--- config.mk ---
export PLATFORM = ihp-sg13g2
export DESIGN_NAME = hpu_ctrl_regs_flat
export DESIGN_NICKNAME = d
export VERILOG_FILES = /design/src/rtl/hpu_ctrl_regs_if.sv /design/src/rtl/hpu_ctrl_regs.sv /design/src/flat_wrapper.sv
export SDC_FILE = /design/constraint.sdc
export NUM_CORES = 1
export LEC_CHECK = 0
export BUFFER_PORTS_ARGS = -buffer_cell sg13g2_buf_2
export CAP_MARGIN = 10
export CORE_MARGIN = 20
export CORE_UTILIZATION = 55
export DETAILED_ROUTE_END_ITERATION = 12
export GPL_TIMING_DRIVEN = 0
export PLACE_DENSITY = 0.81
export SYNTH_ARGS = -nofsm -noshare
export SYNTH_HDL_FRONTEND = slang
export SYNTH_SLANG_ARGS = --single-unit
--- constraint.sdc ---
create_clock -name clk -period 1.8 [get_ports clk]
set_clock_uncertainty 0.2 [all_clocks]
set_input_delay 0.18 -clock clk [delete_from_list [all_inputs] [get_ports clk]]
set_output_delay 0.18 -clock clk [all_outputs]
set_load 0.01 [all_outputs]
--- src/rtl/hpu_ctrl_regs_if.sv ---
// hpu_ctrl_regs_if -- AXI-Lite slave bundle for the HPU control register block.
//   Parameter ADDR_W : address width of the AW/AR channels.
//   master : drives addresses, write data/strobes and the B/R ready signals.
//   slave  : drives the ready signals on AW/W/AR and the B/R responses.
interface hpu_ctrl_regs_if #(parameter int ADDR_W = 12);
  logic [ADDR_W-1:0] awaddr;
  logic              awvalid;
  logic              awready;
  logic [31:0]       wdata;
  logic [3:0]        wstrb;
  logic              wvalid;
  logic              wready;
  logic [1:0]        bresp;
  logic              bvalid;
  logic              bready;
  logic [ADDR_W-1:0] araddr;
  logic              arvalid;
  logic              arready;
  logic [31:0]       rdata;
  logic [1:0]        rresp;
  logic              rvalid;
  logic              rready;

  modport master (
    output awaddr, awvalid, wdata, wstrb, wvalid, bready, araddr, arvalid, rready,
    input  awready, wready, bresp, bvalid, arready, rdata, rresp, rvalid
  );

  modport slave (
    input  awaddr, awvalid, wdata, wstrb, wvalid, bready, araddr, arvalid, rready,
    output awready, wready, bresp, bvalid, arready, rdata, rresp, rvalid
  );
endinterface

--- src/rtl/hpu_ctrl_regs.sv ---
// hpu_ctrl_regs -- AXI-Lite control/status registers for the HPU datapath.
//   clk       : single clock for bus and outputs
//   rst       : synchronous active-high reset
//   s_axi     : AXI-Lite slave (hpu_ctrl_regs_if.slave)
//   done      : one-cycle completion pulse from the datapath
//   matw      : matrix-write enable, self-clears after MAT_WORDS cycles
//   run, last : run enable and last-batch flag
//   user_regs : NUM_USER_REGS generic registers, reg i at [32i+31:32i]
//   irq       : registered done_sticky & IRQ_EN[0] (only with CTRL_IRQ_EN)
// Map: 0x000 CTRL, 0x004 STATUS (RO), 0x008 IRQ_EN (CTRL_IRQ_EN), 0x010+4i USER[i].
// Optional feature macro: CTRL_IRQ_EN (IRQ_EN register and irq port).
//
// Write FSM: W_IDLE | idle ; W_AW | address held, waiting data ; W_W | data held,
//            waiting address ; W_AWW | write applied, BVALID high
// Read FSM:  R_IDLE | idle ; R_AR1 | RDATA/RRESP being registered ; R_AR2 | RVALID high
module hpu_ctrl_regs #(
  parameter int ADDR_W        = 12,
  parameter int NUM_USER_REGS = 4,
  parameter int MAT_WORDS     = 100
) (
  input  logic                       clk,
  input  logic                       rst,
  hpu_ctrl_regs_if.slave             s_axi,
  input  logic                       done,
  output logic                       matw,
  output logic                       run,
  output logic                       last,
  output logic [32*NUM_USER_REGS-1:0] user_regs
`ifdef CTRL_IRQ_EN
  ,
  output logic                       irq
`endif
);

  typedef enum logic [1:0] {W_IDLE, W_AW, W_W, W_AWW} wstate_t;
  typedef enum logic [1:0] {R_IDLE, R_AR1, R_AR2} rstate_t;
  typedef enum logic [2:0] {SEL_NONE, SEL_CTRL, SEL_STATUS, SEL_IRQEN, SEL_USER} sel_t;
  typedef struct packed {
    sel_t       sel;
    logic [4:0] idx;
  } dec_t;

  function automatic dec_t decode(input logic [ADDR_W-1:0] a);
    logic [ADDR_W-1:0] wa;
    dec_t d;
    wa    = {a[ADDR_W-1:2], 2'b00};
    d.sel = SEL_NONE;
    d.idx = '0;
    if (wa == ADDR_W'(0)) d.sel = SEL_CTRL;
    if (wa == ADDR_W'(4)) d.sel = SEL_STATUS;
`ifdef CTRL_IRQ_EN
    if (wa == ADDR_W'(8)) d.sel = SEL_IRQEN;
`endif
    for (int i = 0; i < NUM_USER_REGS; i++) begin
      if (wa == ADDR_W'(16 + 4*i)) begin
        d.sel = SEL_USER;
        d.idx = 5'(i);
      end
    end
    return d;
  endfunction

  wstate_t wstate, wnext;
  rstate_t rstate, rnext;

  logic [ADDR_W-1:0] aw_addr_q, ar_addr_q;
  logic [31:0]       w_data_q, rdata_q, rd_val;
  logic [3:0]        w_strb_q;
  logic [1:0]        bresp_q, rresp_q;
  logic              rd_err;
  logic [ADDR_W-1:0] wr_addr;
  logic [31:0]       wr_data;
  logic [3:0]        wr_strb;
  logic              wr_fire, ctrl_wr;
  dec_t              wdec, rdec;
  logic [15:0]       mat_cnt;
  logic              done_sticky;
  logic [31:0]       user_q [NUM_USER_REGS];
`ifdef CTRL_IRQ_EN
  logic              irq_en;
`endif

  // ---------------- write FSM ----------------
  always_ff @(posedge clk) begin
    if (rst) wstate <= W_IDLE;
    else     wstate <= wnext;
  end

  always_comb begin
    wnext = wstate;
    case (wstate)
      W_IDLE: begin
        if (s_axi.awvalid && s_axi.wvalid) wnext = W_AWW;
        else if (s_axi.awvalid)            wnext = W_AW;
        else if (s_axi.wvalid)             wnext = W_W;
      end
      W_AW:    if (s_axi.wvalid)  wnext = W_AWW;
      W_W:     if (s_axi.awvalid) wnext = W_AWW;
      W_AWW:   if (s_axi.bready)  wnext = W_IDLE;
      default: wnext = W_IDLE;
    endcase
  end

  always_comb begin
    s_axi.awready = (wstate == W_IDLE) || (wstate == W_W);
    s_axi.wready  = (wstate == W_IDLE) || (wstate == W_AW);
    s_axi.bvalid  = (wstate == W_AWW);
  end

  // ---------------- read FSM ----------------
  always_ff @(posedge clk) begin
    if (rst) rstate <= R_IDLE;
    else     rstate <= rnext;
  end

  always_comb begin
    rnext = rstate;
    case (rstate)
      R_IDLE:  if (s_axi.arvalid && s_axi.arready) rnext = R_AR1;
      R_AR1:   rnext = R_AR2;
      R_AR2:   if (s_axi.rready) rnext = R_IDLE;
      default: rnext = R_IDLE;
    endcase
  end

  // A write address offered while the write side is idle takes priority,
  // so the read waits and always observes the completed write.
  always_comb begin
    s_axi.arready = (rstate == R_IDLE) && !((wstate == W_IDLE) && s_axi.awvalid);
    s_axi.rvalid  = (rstate == R_AR2);
  end

  // ---------------- datapath ----------------
  // A half-accepted write takes the held half from the capture registers
  // and the other half straight from the bus.
  assign wr_addr = (wstate == W_AW) ? aw_addr_q : s_axi.awaddr;
  assign wr_data = (wstate == W_W)  ? w_data_q  : s_axi.wdata;
  assign wr_strb = (wstate == W_W)  ? w_strb_q  : s_axi.wstrb;
  assign wr_fire = (wstate != W_AWW) && (wnext == W_AWW);
  assign wdec    = decode(wr_addr);
  assign rdec    = decode(ar_addr_q);
  assign ctrl_wr = wr_fire && (wdec.sel == SEL_CTRL) && wr_strb[0];

  assign s_axi.bresp = bresp_q;
  assign s_axi.rdata = rdata_q;
  assign s_axi.rresp = rresp_q;

  always_comb begin
    rd_val = '0;
    rd_err = 1'b0;
    case (rdec.sel)
      SEL_CTRL:   rd_val = {29'd0, last, run, matw};
      SEL_STATUS: rd_val = {mat_cnt, 12'd0, done_sticky, last, run, matw};
`ifdef CTRL_IRQ_EN
      SEL_IRQEN:  rd_val = {31'd0, irq_en};
`endif
      SEL_USER: begin
        for (int i = 0; i < NUM_USER_REGS; i++)
          if (rdec.idx == 5'(i)) rd_val = user_q[i];
      end
      default:    rd_err = 1'b1;
    endcase
  end

  always_ff @(posedge clk) begin
    if (rst) begin
      aw_addr_q   <= '0;
      ar_addr_q   <= '0;
      w_data_q    <= '0;
      w_strb_q    <= '0;
      bresp_q     <= 2'b00;
      rresp_q     <= 2'b00;
      rdata_q     <= '0;
      matw        <= 1'b0;
      run         <= 1'b0;
      last        <= 1'b0;
      mat_cnt     <= '0;
      done_sticky <= 1'b0;
      for (int i = 0; i < NUM_USER_REGS; i++) user_q[i] <= '0;
`ifdef CTRL_IRQ_EN
      irq_en      <= 1'b0;
      irq         <= 1'b0;
`endif
    end else begin
      if (s_axi.awvalid && s_axi.awready) aw_addr_q <= s_axi.awaddr;
      if (s_axi.wvalid && s_axi.wready) begin
        w_data_q <= s_axi.wdata;
        w_strb_q <= s_axi.wstrb;
      end
      if (s_axi.arvalid && s_axi.arready) ar_addr_q <= s_axi.araddr;

      if (wr_fire)
        bresp_q <= ((wdec.sel == SEL_NONE) || (wdec.sel == SEL_STATUS)) ? 2'b10 : 2'b00;

      if (rstate == R_AR1) begin
        rdata_q <= rd_err ? 32'd0 : rd_val;
        rresp_q <= rd_err ? 2'b10 : 2'b00;
      end

      // A CTRL write overrides the auto-clear and restarts the load count.
      if (ctrl_wr) begin
        matw    <= wr_data[0];
        run     <= wr_data[1];
        last    <= wr_data[2];
        mat_cnt <= '0;
      end else if (matw) begin
        if (mat_cnt == 16'(MAT_WORDS - 1)) begin
          matw    <= 1'b0;
          mat_cnt <= '0;
        end else begin
          mat_cnt <= mat_cnt + 16'd1;
        end
      end

      if (done)                         done_sticky <= 1'b1;
      else if (ctrl_wr && !wr_data[1])  done_sticky <= 1'b0;

      if (wr_fire && (wdec.sel == SEL_USER)) begin
        for (int i = 0; i < NUM_USER_REGS; i++)
          if (wdec.idx == 5'(i))
            for (int b = 0; b < 4; b++)
              if (wr_strb[b]) user_q[i][8*b +: 8] <= wr_data[8*b +: 8];
      end

`ifdef CTRL_IRQ_EN
      if (wr_fire && (wdec.sel == SEL_IRQEN) && wr_strb[0]) irq_en <= wr_data[0];
      irq <= done_sticky & irq_en;
`endif
    end
  end

  for (genvar g = 0; g < NUM_USER_REGS; g++) begin : g_user
    assign user_regs[32*g +: 32] = user_q[g];
  end

endmodule

--- src/flat_wrapper.sv ---
// flat-port wrapper written by rule: the top's interface ports become plain ports
module hpu_ctrl_regs_flat 
#(
  parameter int ADDR_W        = 12,
  parameter int NUM_USER_REGS = 4,
  parameter int MAT_WORDS     = 100
)
  (clk, rst, done, matw, run, last, user_regs, s_axi_awaddr, s_axi_awvalid, s_axi_wdata, s_axi_wstrb, s_axi_wvalid, s_axi_bready, s_axi_araddr, s_axi_arvalid, s_axi_rready, s_axi_awready, s_axi_wready, s_axi_bresp, s_axi_bvalid, s_axi_arready, s_axi_rdata, s_axi_rresp, s_axi_rvalid);
  hpu_ctrl_regs_if #(.ADDR_W(ADDR_W)) s_axi_i ();
  input  logic clk;
  input  logic rst;
  input  logic done;
  output logic matw;
  output logic run;
  output logic last;
  output logic [32*NUM_USER_REGS-1:0] user_regs;
  input wire logic [$bits(s_axi_i.awaddr)-1:0] s_axi_awaddr;
  input wire logic [$bits(s_axi_i.awvalid)-1:0] s_axi_awvalid;
  input wire logic [$bits(s_axi_i.wdata)-1:0] s_axi_wdata;
  input wire logic [$bits(s_axi_i.wstrb)-1:0] s_axi_wstrb;
  input wire logic [$bits(s_axi_i.wvalid)-1:0] s_axi_wvalid;
  input wire logic [$bits(s_axi_i.bready)-1:0] s_axi_bready;
  input wire logic [$bits(s_axi_i.araddr)-1:0] s_axi_araddr;
  input wire logic [$bits(s_axi_i.arvalid)-1:0] s_axi_arvalid;
  input wire logic [$bits(s_axi_i.rready)-1:0] s_axi_rready;
  output wire logic [$bits(s_axi_i.awready)-1:0] s_axi_awready;
  output wire logic [$bits(s_axi_i.wready)-1:0] s_axi_wready;
  output wire logic [$bits(s_axi_i.bresp)-1:0] s_axi_bresp;
  output wire logic [$bits(s_axi_i.bvalid)-1:0] s_axi_bvalid;
  output wire logic [$bits(s_axi_i.arready)-1:0] s_axi_arready;
  output wire logic [$bits(s_axi_i.rdata)-1:0] s_axi_rdata;
  output wire logic [$bits(s_axi_i.rresp)-1:0] s_axi_rresp;
  output wire logic [$bits(s_axi_i.rvalid)-1:0] s_axi_rvalid;
  assign s_axi_i.awaddr = s_axi_awaddr;
  assign s_axi_i.awvalid = s_axi_awvalid;
  assign s_axi_i.wdata = s_axi_wdata;
  assign s_axi_i.wstrb = s_axi_wstrb;
  assign s_axi_i.wvalid = s_axi_wvalid;
  assign s_axi_i.bready = s_axi_bready;
  assign s_axi_i.araddr = s_axi_araddr;
  assign s_axi_i.arvalid = s_axi_arvalid;
  assign s_axi_i.rready = s_axi_rready;
  assign s_axi_awready = s_axi_i.awready;
  assign s_axi_wready = s_axi_i.wready;
  assign s_axi_bresp = s_axi_i.bresp;
  assign s_axi_bvalid = s_axi_i.bvalid;
  assign s_axi_arready = s_axi_i.arready;
  assign s_axi_rdata = s_axi_i.rdata;
  assign s_axi_rresp = s_axi_i.rresp;
  assign s_axi_rvalid = s_axi_i.rvalid;
  hpu_ctrl_regs #(.ADDR_W(ADDR_W), .NUM_USER_REGS(NUM_USER_REGS), .MAT_WORDS(MAT_WORDS)) u_core (.clk(clk), .rst(rst), .s_axi(s_axi_i), .done(done), .matw(matw), .run(run), .last(last), .user_regs(user_regs));
endmodule
==> impl_results.md, run 1 <==
- Final setup fails: 0
- Max_cap viols: 0
- IO Port Bufs: 232
- Tap cells: 0
- Initial antenna violation count: 0
- Post-synth top area share: 53.36%
- ANT cells: 0
- 1st-iter DRT viols: around 740
- CP startpoint: s_axi_awvalid
- Fmax: 561.0 MHz
- Setup TNS: 0 ns
- Worst-path clk slew: ~0.03 ns
- Die height: 241.0 microns
- Synth area leader: dfrbpq_1
- Gpl congestion: about 0.57
- Maximum VDD drop: roughly 8000 uV
- Vias per Instance: 6.040
- Post-synthesis cell area: 22220 sq um
- DIE AREA: 58070 sq um
- Crit path capture: u_core.mat_cnt[15]
- Pwr Total: 12.95 mW
- R2R depth: 9
- Layout fillers: 1643
- Slew Limit Fails: 0
- CTS tree: done
- Area growth from synthesis to layout: 34.25%
- Vias in the first global route: between 10k and 15k
- Post-route ant nets: 0
- Vias: about 11k
- Crit path kind: primary input to flip-flop
- Tmin final: around 1.8 ns
- Max-fanout violation count: 0
- Ratio of cells with drive above 1 in the final layout: 20.09%
- Final HPWL DP: 49.13 mm
- DR WL Metal4: about 3.6 mm
- Placed cells: roughly 1.8k
- CP startpoint kind: primary input
- Core box area: about 39000 sq um
- Reg2reg setup slack: 0.06 ns
- Nets@finish: 1969
- Initial Util: between 50% and 60%
- Yosys warnings: 1
- Global-route wire length before repair: ~92 mm
- Post-Syn Area per Cell: around 18 sq um
- Final hold vios: 0
- Power Dens Cells: 434.2 nW/um^2
- Metal2 WL: around 31 mm
- R2R Path Start: u_core.wstate[1]
- Final worst-path cycle share: 99.03%
- Area contributors post-synth: dfrbpq_1, mux2_1, nand2_1
- Seq/Total Area, Yosys: 53.36%
- Util after Layout: 75.63%
- Die W: 241.0 microns
- CP Capture Type: flip-flop
- Largest net degree at the start of global routing: 9
- Routed wl Metal3: 28.74 mm
- Avg WL per Cell: between 30 and 40 microns
- RR Endpoint: u_core.user_q[1][7]
- Hold crit path type: primary input to flip-flop
- Critical path peak fanout: 8
- Synth Flop Type: dfrbpq_1
- H-Tree Depth: 3
- Static leakage: a little over 800 nW
- Fin cells: 1901
- FF+latch count, synth: 242
- Row Count: 52
- Slew Limit Headroom: 82.01%
- Clock Sinks: 242
- All-Layer GR Usage: 14.11%
- Gate Count Post-Synth: 1225
- RSZ-0062 raised after global routing: true
- Arrival @ worst endpoint: 1.76 ns
- Grt ovf: 0
- Unique masters post-synth: 39
- Run status: finished clean
- Residual DRC count: 0
- WL final: 63.91 mm
- Clock Latency Late Sink: 0.29 ns
- Root buffer cell: buf_8
- Io pins: 240
- Num CTS Buffers: 40
- Pre-antenna DRT Iters: 5
- Worst slew pin tran: 0.4511 ns
- Clock Tree Buf Depth: 3
- Crit path required time: about 1.8 ns
==> layer usage <==
metal	share of wire (%)	vias up	GRT usage [%]
Metal1	-	5572	-
Metal2	49	5420	34.12
Metal3	45	484	22.71
Metal4	5.7	6	0.9231
Metal5	0.091	-	0
==> cell type report <==
class,count,area (sq um),area share (%)
Inverter,42,228.6,0.7665
Sequential cell,242,11860,39.76
Multi-Input combinational cell,829,9148,30.67
Buffer,108,1052,3.528
Tie cell,244,1771,5.937
Clock buffer,42,1709,5.730
Timing Repair Buffer,394,4059,13.61
==> worst max-delay path, stage by stage <==
cell,delay (ns)
dlygate4sd3_1,0.35
buf_2,0.09
nor2b_2,0.13
nand4_1,0.10
buf_2,0.13
a22oi_1,0.13
buf_2,0.12
a21o_1,0.11
buf_2,0.13
buf_4,0.13
buf_4,0.12
nor2_1,0.05
==> worst min path at each step <==
stage | start | to | slack (ns) | cells after the start
final | s_axi_wvalid | u_core.w_data_q[0] | 0.07 | 5
after global routing | s_axi_wvalid | u_core.w_data_q[0] | 0.07 | 5
after CTS | s_axi_wvalid | u_core.w_data_q[0] | 0.04 | 5
after detailed placement | u_core.w_data_q[18] | u_core.w_data_q[18] | 0.09 | 2
after global placement | u_core.w_data_q[3] | u_core.w_data_q[3] | 0.09 | 2
after floorplan | u_core.w_data_q[0] | u_core.w_data_q[0] | 0.08 | 2
==> cells in the final DEF (no fill, tap or decap), types with 3 or more instances in the layout <==
cell type	synthesis	final
buf_4	13	20
mux2_1	127	126
nor2_2	0	3
a22oi_1	41	41
mux4_1	3	3
and3_1	5	5
nand3_1	13	13
nand3b_1	3	3
a221oi_1	60	60
nand2b_2	2	3
nor4_1	6	5
xor2_1	10	10
nor2b_2	1	3
nor4_2	7	8
buf_8	5	23
nand2b_1	13	12
a21oi_1	123	116
nor3_1	39	39
a21oi_2	1	8
nand2_1	167	166
buf_2	20	272
nor2b_1	122	120
dfrbpq_1	242	240
xnor2_1	5	5
inv_1	42	42
o21ai_1	11	11
and4_1	4	4
buf_1	71	133
nand2_2	3	4
buf_16	1	34
or2_1	4	4
dlygate4sd3_1	0	62
nand4_1	6	6
and2_1	7	7
tiehi	1	242
nor2_1	42	39
==> per-stage QoR <==
step           hold WS, ns  setup slack (ns)  instance area, sq um
6_report           0.06721           0.01739                 29830
2_1_floorplan      0.07731            0.2488                 23970
5_1_grt            0.07156          -0.01577                 29830
4_1_cts            0.04309         -0.004915                 29580
3_5_place_dp       0.08942           -0.4631                 26600
3_3_place_gp       0.08542          -0.05187                 26080
==> kinds of logic after synthesis <==
kind of cell / after synthesis / synth area share (%)
buffers and inverters: 152 / 5.750
other: 2 / 0.06534
multiplexers: 130 / 10.89
flip-flops: 242 / 53.36
XOR/XNOR: 15 / 0.9801
AND/OR/NAND/NOR: 447 / 17.44
AO/OA/AOI/OAI: 237 / 11.52
==> cells in the mapped netlist, types with 13 or more instances <==
| master | n |
|---|---|
| dfrbpq_1 | 242 |
| nor2_1 | 42 |
| a22oi_1 | 41 |
| a221oi_1 | 60 |
| nor3_1 | 39 |
| mux2_1 | 127 |
| nor2b_1 | 122 |
| inv_1 | 42 |
| buf_2 | 20 |
| nand2b_1 | 13 |
| buf_1 | 71 |
| nand3_1 | 13 |
| buf_4 | 13 |
| a21oi_1 | 123 |
| nand2_1 | 167 |
==> power by group <==
group	switching [mW]	total [mW]	internal [mW]
clock	1.60	4.63	3.03
sequential	0.0369	7.43	7.40
combinational	0.545	0.893	0.348
total	2.18	13.0	10.8
==> registers in the layout, indices dropped and copies added (netlist names) <==
| register | count |
|---|---|
| u_core.last | 1 |
| u_core.s_axi.bresp | 1 |
| u_core.aw_addr_q | 10 |
| u_core.s_axi.rresp | 1 |
| u_core.done_sticky | 1 |
| u_core.w_strb_q | 4 |
| u_core.rstate | 2 |
| u_core.matw | 1 |
| u_core.ar_addr_q | 10 |
| u_core.s_axi.rdata | 32 |
| u_core.user_q | 128 |
| u_core.wstate | 2 |
| u_core.run | 1 |
| u_core.mat_cnt | 16 |
| u_core.w_data_q | 32 |
==> repair_timing <==
| action | in CTS | in global routing |
|---|---|---|
| hold buffers | 62 | 0 |
| setup buffers | 16 | 12 |
| pin swaps | 5 | 12 |
| endpoints found under the hold margin | 66 | 0 |
| resized for setup | 39 | 43 |
| endpoints found under the setup margin | 194 | 207 |
(Power assumes the default switching activity.)
==> inputs of run 2 (changes only) <==
==> constraint.sdc (replaced) <==
create_clock -name clk -period 1.8 [get_ports clk]
set_clock_uncertainty 0.2 [all_clocks]
set_input_delay 0.36 -clock clk [delete_from_list [all_inputs] [get_ports clk]]
set_output_delay 0.36 -clock clk [all_outputs]
set_load 0.01 [all_outputs]
==> impl_results.md, run 2 (synthesis gave the netlist of run 1 again) <==
- Run status: finished clean (unchanged)
- Layout fillers: 1733 (was 1643)
- Crit-path leading delay family: simple AND/OR/NAND/NOR gates (was buffers and inverters)
- Clock Sinks: 242 (unchanged)
- Clock Tree Buf Depth: 3 (unchanged)
- Root buffer cell: buf_8 (unchanged)
- ANT cells: 0 (unchanged)
- Initial antenna violation count: 0 (unchanged)
- Row Count: 52 (unchanged)
- Slew Limit Headroom: 78.55% (was 82.01%)
- Initial Util: 56.34% (unchanged)
- Commonest non-fill, non-tap cell in the layout: buf_2 (unchanged)
- Tap cells: 0 (unchanged)
- Gpl congestion: 0.5727 (unchanged)
- Final setup fails: 0 (unchanged)
- Maximum VDD drop: 8175 uV (was 8186 uV)
- Fmax: 559.7 MHz (was 561.0 MHz)
- Largest net degree at the start of global routing: 9 (unchanged)
- Core box area: 39440 sq um (unchanged)
- Post-route ant nets: 0 (unchanged)
- Vias in the first global route: 11.25k (was 11.59k)
- Final HPWL DP: 49.13 mm (unchanged)
- Crit path required time: 1.76 ns (was 1.78 ns)
- Power Dens Cells: 446.1 nW/um^2 (was 434.2 nW/um^2)
- Hold Crit Start: s_axi_araddr[7] (was s_axi_wvalid)
- Largest register by flop count: u_core.user_q (unchanged)
- CP Capture Type: flip-flop (unchanged)
- Crit path kind: flip-flop to flip-flop (was primary input to flip-flop)
- Avg WL per Cell: 33.49 microns (was 33.62 microns)
- Slowest stage cell, crit path: nor4_1 (was dlygate4sd3_1)
- WL final: 61.59 mm (was 63.91 mm)
- CP startpoint: u_core.ar_addr_q[3] (was s_axi_awvalid)
- Most frequent cells in the layout: buf_2, tiehi, dfrbpq_1 (unchanged)
- Most frequent cell on the critical path: buf_2 (unchanged)
- 1st-iter DRT viols: 740 (was 744)
- Tmin final: 1.787 ns (was 1.783 ns)
- IO Port Bufs: 232 (unchanged)
- Clock Latency Late Sink: 0.30 ns (was 0.29 ns)
- Slew Limit Fails: 0 (unchanged)
- Hold crit path type: primary input to flip-flop (unchanged)
- Global-route wire length before repair: 88.72 mm (was 91.84 mm)
- Setup TNS: 0 ns (unchanged)
- CTS tree: done (unchanged)
- Max-fanout violation count: 0 (unchanged)
- Static leakage: 857.3 nW (was 820.4 nW)
- Worst-path clk slew: 0.03 ns (about the same)
- Io pins: 240 (unchanged)
- Worst hold slack: 0.03328 ns (was 0.06721 ns)
- Die W: 241.0 microns (unchanged)
- Worst slew pin tran: 0.5379 ns (was 0.4511 ns)
- Vias per Instance: 5.959 (was 6.040)
- CTS Hold Buffers Added: 0 (was 62)
- Residual DRC count: 0 (unchanged)
- Arrival @ worst endpoint: 1.74 ns (was 1.76 ns)
- Max FFs per register: 128 (unchanged)
- Num CTS Buffers: 40 (unchanged)
- Die height: 241.0 microns (unchanged)
- Vias: 10.96k (was 11.48k)
- R2R Path Start: u_core.ar_addr_q[3] (was u_core.wstate[1])
- DIE AREA: 58070 sq um (unchanged)
- CP startpoint kind: flip-flop (was primary input)
- Ratio of cells with drive above 1 in the final layout: 20.99% (was 20.09%)
- Critical path peak fanout: 8 (unchanged)
- All-Layer GR Usage: 13.66% (was 14.11%)
- Pre-antenna DRT Iters: 4 (was 5)
- Final hold vios: 0 (unchanged)
- H-Tree Depth: 3 (unchanged)
- CP Buf/Inv Count: 3 (was 7)
- Nets@finish: 1907 (was 1969)
- Max incr delay on CP: 0.49 ns (was 0.35 ns)
- Max_cap viols: 0 (unchanged)
- Final worst-path cycle share: 99.26% (was 99.03%)
- Area growth from synthesis to layout: 29.68% (was 34.25%)
- Grt ovf: 0 (unchanged)
- Cell chain of the critical path: buf_2, buf_2, buf_2, nor4_1, a221oi_1, nor2_1 (was dlygate4sd3_1, buf_2, nor2b_2, nand4_1, buf_2, a22oi_1, buf_2, a21o_1, buf_2, buf_4, buf_4, nor2_1)
==> run 2: cell types whose count changed in the layout (fill, tap and decap cells not counted) <==
cell           previous run  this run
dlygate4sd3_1            62         0
nor2_2                    3         2
buf_2                   272       277
buf_8                    23        22
nor2_1                   39        40
buf_1                   133       128
buf_4                    20        21
==> run 2: repair_timing <==
item | CTS | global route
endpoints found under the setup margin | 208 | 206
pin swaps | 6 | 10
setup buffers | 16 | 12
resized for setup | 48 | 37
==> run 2: tightest hold or removal path, stage by stage <==
cell and delay, ns:
buf_2 0.06, nand2_1 0.03, a21oi_1 0.05
==> run 2: layout make-up <==
type	instances	area, sq um	area share, %
Buffer	108	1043	3.621
Clock buffer	42	1709	5.932
Inverter	42	228.6	0.7935
Multi-Input combinational cell	829	9145	31.74
Sequential cell	242	11860	41.16
Tie cell	244	1771	6.146
Timing Repair Buffer	332	3055	10.61
==> run 2: worst paths after layout <==
kind	end	cells after the start	slack, ns
worst max register to register	u_core.s_axi.rdata[2]	6	0.01
worst max-delay path	u_core.s_axi.rdata[2]	6	0.01
worst min register to register	u_core.w_data_q[8]	2	0.10
worst min-delay path	u_core.ar_addr_q[7]	3	0.03
==> run 2: report_power, final <==
group | switching (mW) | internal (mW) | total [mW]
Sequential | 0.0367 | 7.40 | 7.43
Clock | 1.59 | 3.03 | 4.62
Combinational | 0.522 | 0.276 | 0.798
Total | 2.15 | 10.7 | 12.9
==> run 2: per-stage QoR <==
| step | worst slack [ns] | power, mW | std cells | util (%) | area (sq um) |
|---|---|---|---|---|---|
| after floorplan | 0.1927 | 7.899 | 1467 | - | 23970 |
| after global placement | -0.1369 | 8.142 | 1699 | 66.13 | 26080 |
| after detailed placement | -0.6431 | 8.213 | 1771 | 67.45 | 26600 |
| after CTS | -0.02029 | 12.79 | 1829 | 72.46 | 28580 |
| after global routing | -0.003406 | 13.08 | 1839 | 73.05 | 28810 |
| final | 0.01330 | 12.85 | 1839 | 73.05 | 28810 |
==> run 2: metal layers <==
layer / up-vias / wire length (microns) / share of wire, % / global-route usage [%]
Metal3: 387 / 28340 / 46 / 22.61
Metal1: 5446 / - / - / -
Metal2: 5124 / 29990 / 49 / 32.34
Metal4: 2 / 3230 / 5.2 / 0.8030
Metal5: - / 25 / 0.041 / 0
==> inputs of run 3 (changes only) <==
--- a/config.mk
+++ b/config.mk
@@ -5,13 +5,14 @@
 export SDC_FILE = /design/constraint.sdc
 export NUM_CORES = 1
 export LEC_CHECK = 0
+export ABC_AREA = 1
 export BUFFER_PORTS_ARGS = -buffer_cell sg13g2_buf_2
 export CAP_MARGIN = 10
 export CORE_MARGIN = 20
 export CORE_UTILIZATION = 55
 export DETAILED_ROUTE_END_ITERATION = 12
 export GPL_TIMING_DRIVEN = 0
-export PLACE_DENSITY = 0.81
+export PLACE_DENSITY = 0.8
 export SYNTH_ARGS = -nofsm -noshare
 export SYNTH_HDL_FRONTEND = slang
 export SYNTH_SLANG_ARGS = --single-unit
==> constraint.sdc (replaced) <==
create_clock -name clk -period 2.31 [get_ports clk]
set_clock_uncertainty 0.2 [all_clocks]
set_input_delay 0.462 -clock clk [delete_from_list [all_inputs] [get_ports clk]]
set_output_delay 0.462 -clock clk [all_outputs]
set_load 0.01 [all_outputs]
==> impl_results.md, run 3 <==
- Max FFs per register: 128 (unchanged)
- Layout fillers: 2022 (was 1733)
- Ratio of cells with drive above 1 in the final layout: 19.33% (was 20.99%)
- Post-synth top area share: 50.14% (was 53.36%)
- Pre-CTS WS: -0.1892 ns (was -0.6431 ns)
- Post-route ant nets: 0 (unchanged)
- Residual DRC count: 0 (unchanged)
- Final worst-path cycle share: ~96%
- Max_cap viols: 0 (unchanged)
- Gate Count Post-Synth: 1587 (was 1225)
- Most frequent cells in the layout: nand2_1, buf_2, dfrbpq_1, tiehi, buf_1 (was buf_2, tiehi, dfrbpq_1)
- Final setup fails: 0 (unchanged)
- Hold crit path type: flip-flop to flip-flop (was primary input to flip-flop)
- CTS tree: done (unchanged)
- Clock Sinks: 242 (unchanged)
- Max incr delay on CP: 0.22 ns (was 0.49 ns)
- Synth area leader: dfrbpq_1 (unchanged)
- Avg WL per Cell: 29.97 microns (was 33.49 microns)
- Commonest non-fill, non-tap cell in the layout: nand2_1 (was buf_2)
- Vias in the first global route: 12.85k (was 11.25k)
- Maximum VDD drop: 6163 uV (was 8175 uV)
- Synth Flop Type: dfrbpq_1 (unchanged)
- Area contributors post-synth: dfrbpq_1, nand2_1, nand3_1 (was dfrbpq_1, mux2_1, nand2_1)
- Hold Crit Start: u_core.ar_addr_q[8] (was s_axi_araddr[7])
- Gpl congestion: 0.5552 (was 0.5727)
- Util after Layout: 71.14% (was 73.05%)
- Post-synth top cells: nand2_1, dfrbpq_1, nand3_1, a21oi_1, nand4_1 (was dfrbpq_1, nand2_1, mux2_1, a21oi_1, nor2b_1)
- DIE AREA: 61180 sq um (was 58070 sq um)
- Vias: 12.97k (was 10.96k)
- WL final: 66.36 mm (was 61.59 mm)
- Root buffer cell: buf_8 (unchanged)
- Placed cells: 2169 (was 1771)
- IO Port Bufs: 233 (was 232)
- Largest net degree at the start of global routing: 9 (unchanged)
- Core box area: 42230 sq um (was 39440 sq um)
- Global-route wire length before repair: 97.21 mm (was 88.72 mm)
- H-Tree Depth: 3 (unchanged)
- Clock Latency Late Sink: 0.30 ns (about the same)
- Max-fanout violation count: 0 (unchanged)
- Worst-path clk slew: 0.02 ns (was 0.03 ns)
- All-Layer GR Usage: 14.10% (was 13.66%)
- Arrival @ worst endpoint: 2.18 ns (was 1.74 ns)
- Crit path required time: 2.28 ns (was 1.76 ns)
- Final HPWL DP: 54.84 mm (was 49.13 mm)
- Register area: 11860 sq um (about the same)
- Final hold vios: 0 (unchanged)
- Slew Limit Fails: 0 (unchanged)
- Post-synthesis cell area: 23650 sq um (was 22220 sq um)
- Most frequent cell after synthesis: nand2_1 (was dfrbpq_1)
- Largest register by flop count: u_core.user_q (unchanged)
- Die W: 247.3 microns (was 241.0 microns)
- Pre-antenna DRT Iters: 5 (was 4)
- Cell chain of the critical path: buf_2, buf_2, buf_1, inv_1, buf_1, buf_1, buf_1, buf_1, buf_1, buf_1, nor2b_1 (was buf_2, buf_2, buf_2, nor4_1, a221oi_1, nor2_1)
- ANT cells: 0 (unchanged)
- Power Dens Cells: 339.0 nW/um^2 (was 446.1 nW/um^2)
- Critical path peak fanout: 8 (unchanged)
- Initial antenna violation count: 0 (unchanged)
- R2R Path Start: u_core.wstate[1] (was u_core.ar_addr_q[3])
- CP startpoint kind: primary input (was flip-flop)
- Post-Syn Area per Cell: 14.90 sq um (was 18.14 sq um)
- Tap cells: 0 (unchanged)
- RSZ-0062 raised after global routing: false
- Vias per Instance: 5.860 (was 5.959)
- Most frequent cell on the critical path: buf_1 (was buf_2)
- Static leakage: 944.6 nW (was 857.3 nW)
- Io pins: 240 (unchanged)
- Num CTS Buffers: 40 (unchanged)
- Crit path kind: primary input to flip-flop (was flip-flop to flip-flop)
- Row Count: 54 (was 52)
- Yosys warnings: 1 (unchanged)
- CP Capture Type: flip-flop (unchanged)
- Worst hold slack: 0.08609 ns (was 0.03328 ns)
- Worst slew pin tran: 0.5002 ns (was 0.5379 ns)
- CTS Hold Buffers Added: 0 (unchanged)
- Seq/Total Area, Yosys: 50.14% (was 53.36%)
- Fin cells: 2214 (was 1839)
- Fmax: 451.2 MHz
- Die height: 247.3 microns (was 241.0 microns)
- 1st-iter DRT viols: 1008 (was 740)
- Initial Util: 55.99% (was 56.34%)
- Grt ovf: 0 (unchanged)
- Run status: finished clean (unchanged)
- Clock Tree Buf Depth: 3 (unchanged)
- Unique masters post-synth: 35 (was 39)
- Pwr Total: 10.18 mW (was 12.85 mW)
- FF+latch count, synth: 242 (unchanged)
- Nets@finish: 2282 (was 1907)
- Tmin final: 2.216 ns
- Area growth from synthesis to layout: 27.05% (was 29.68%)
- Multi-input gate area: 9771 sq um (was 9145 sq um)
- Slowest stage cell, crit path: buf_1 (was nor4_1)
- CP startpoint: rst (was u_core.ar_addr_q[3])
- Slew Limit Headroom: 80.05% (was 78.55%)
- Final worst slack: 0.09372 ns (was 0.01330 ns)
## run 3: layout make-up
cell class / instances / area share (%)
Clock buffer: 42 / 5.689
Inverter: 115 / 2.766
Multi-Input combinational cell: 1111 / 32.52
Tie cell: 244 / 5.895
Timing Repair Buffer: 343 / 9.754
Buffer: 117 / 3.908
Sequential cell: 242 / 39.46
## run 3: what timing repair did
item | 4_1_cts | 5_1_grt
setup buffers | 0 | 3
endpoints found under the setup margin | 2 | 77
gates resized for setup | 1 | 7
pin swaps | 0 | 2
## run 3: cell families after synthesis
family	share of synthesized area, %
AO/OA/AOI/OAI	7.197
XOR/XNOR	0.1842
buffers and inverters	8.479
flip-flops	50.14
other	0.06139
AND/OR/NAND/NOR	33.94
## run 3: power breakdown
part	internal, mW	total (mW)	switching (mW)
clock network	2.36	3.63	1.27
registers	5.79	5.82	0.0316
logic	0.190	0.730	0.539
## run 3: routing by layer
layer	track usage, %	up-vias	wire length (microns)
Metal1	-	6451	-
Metal2	33.75	5891	31130
Metal3	22.07	607	29280
Metal4	2.064	25	5825
Metal5	0	-	121
## run 3: final timing paths
check                      endpoint  slack (ns)  depth (start not counted)
max          u_core.s_axi.rdata[14]        0.09                         11
min             u_core.ar_addr_q[8]        0.09                          2
max reg2reg    u_core.user_q[0][30]        0.11                         16
min reg2reg     u_core.ar_addr_q[8]        0.09                          2
## run 3: stage by stage
step / area, sq um / TNS, ns
floorplan: 25400 / 0
global route: 30040 / 0
detailed placement: 28290 / -6.458
finish: 30040 / 0
global placement: 27520 / 0
CTS: 30000 / 0
## run 3: critical path, delay by kind of cell
kind / cells / cell delay [ns]
buffers and inverters: 10 / 1.57
and+or+nand+nor: 1 / 0.15
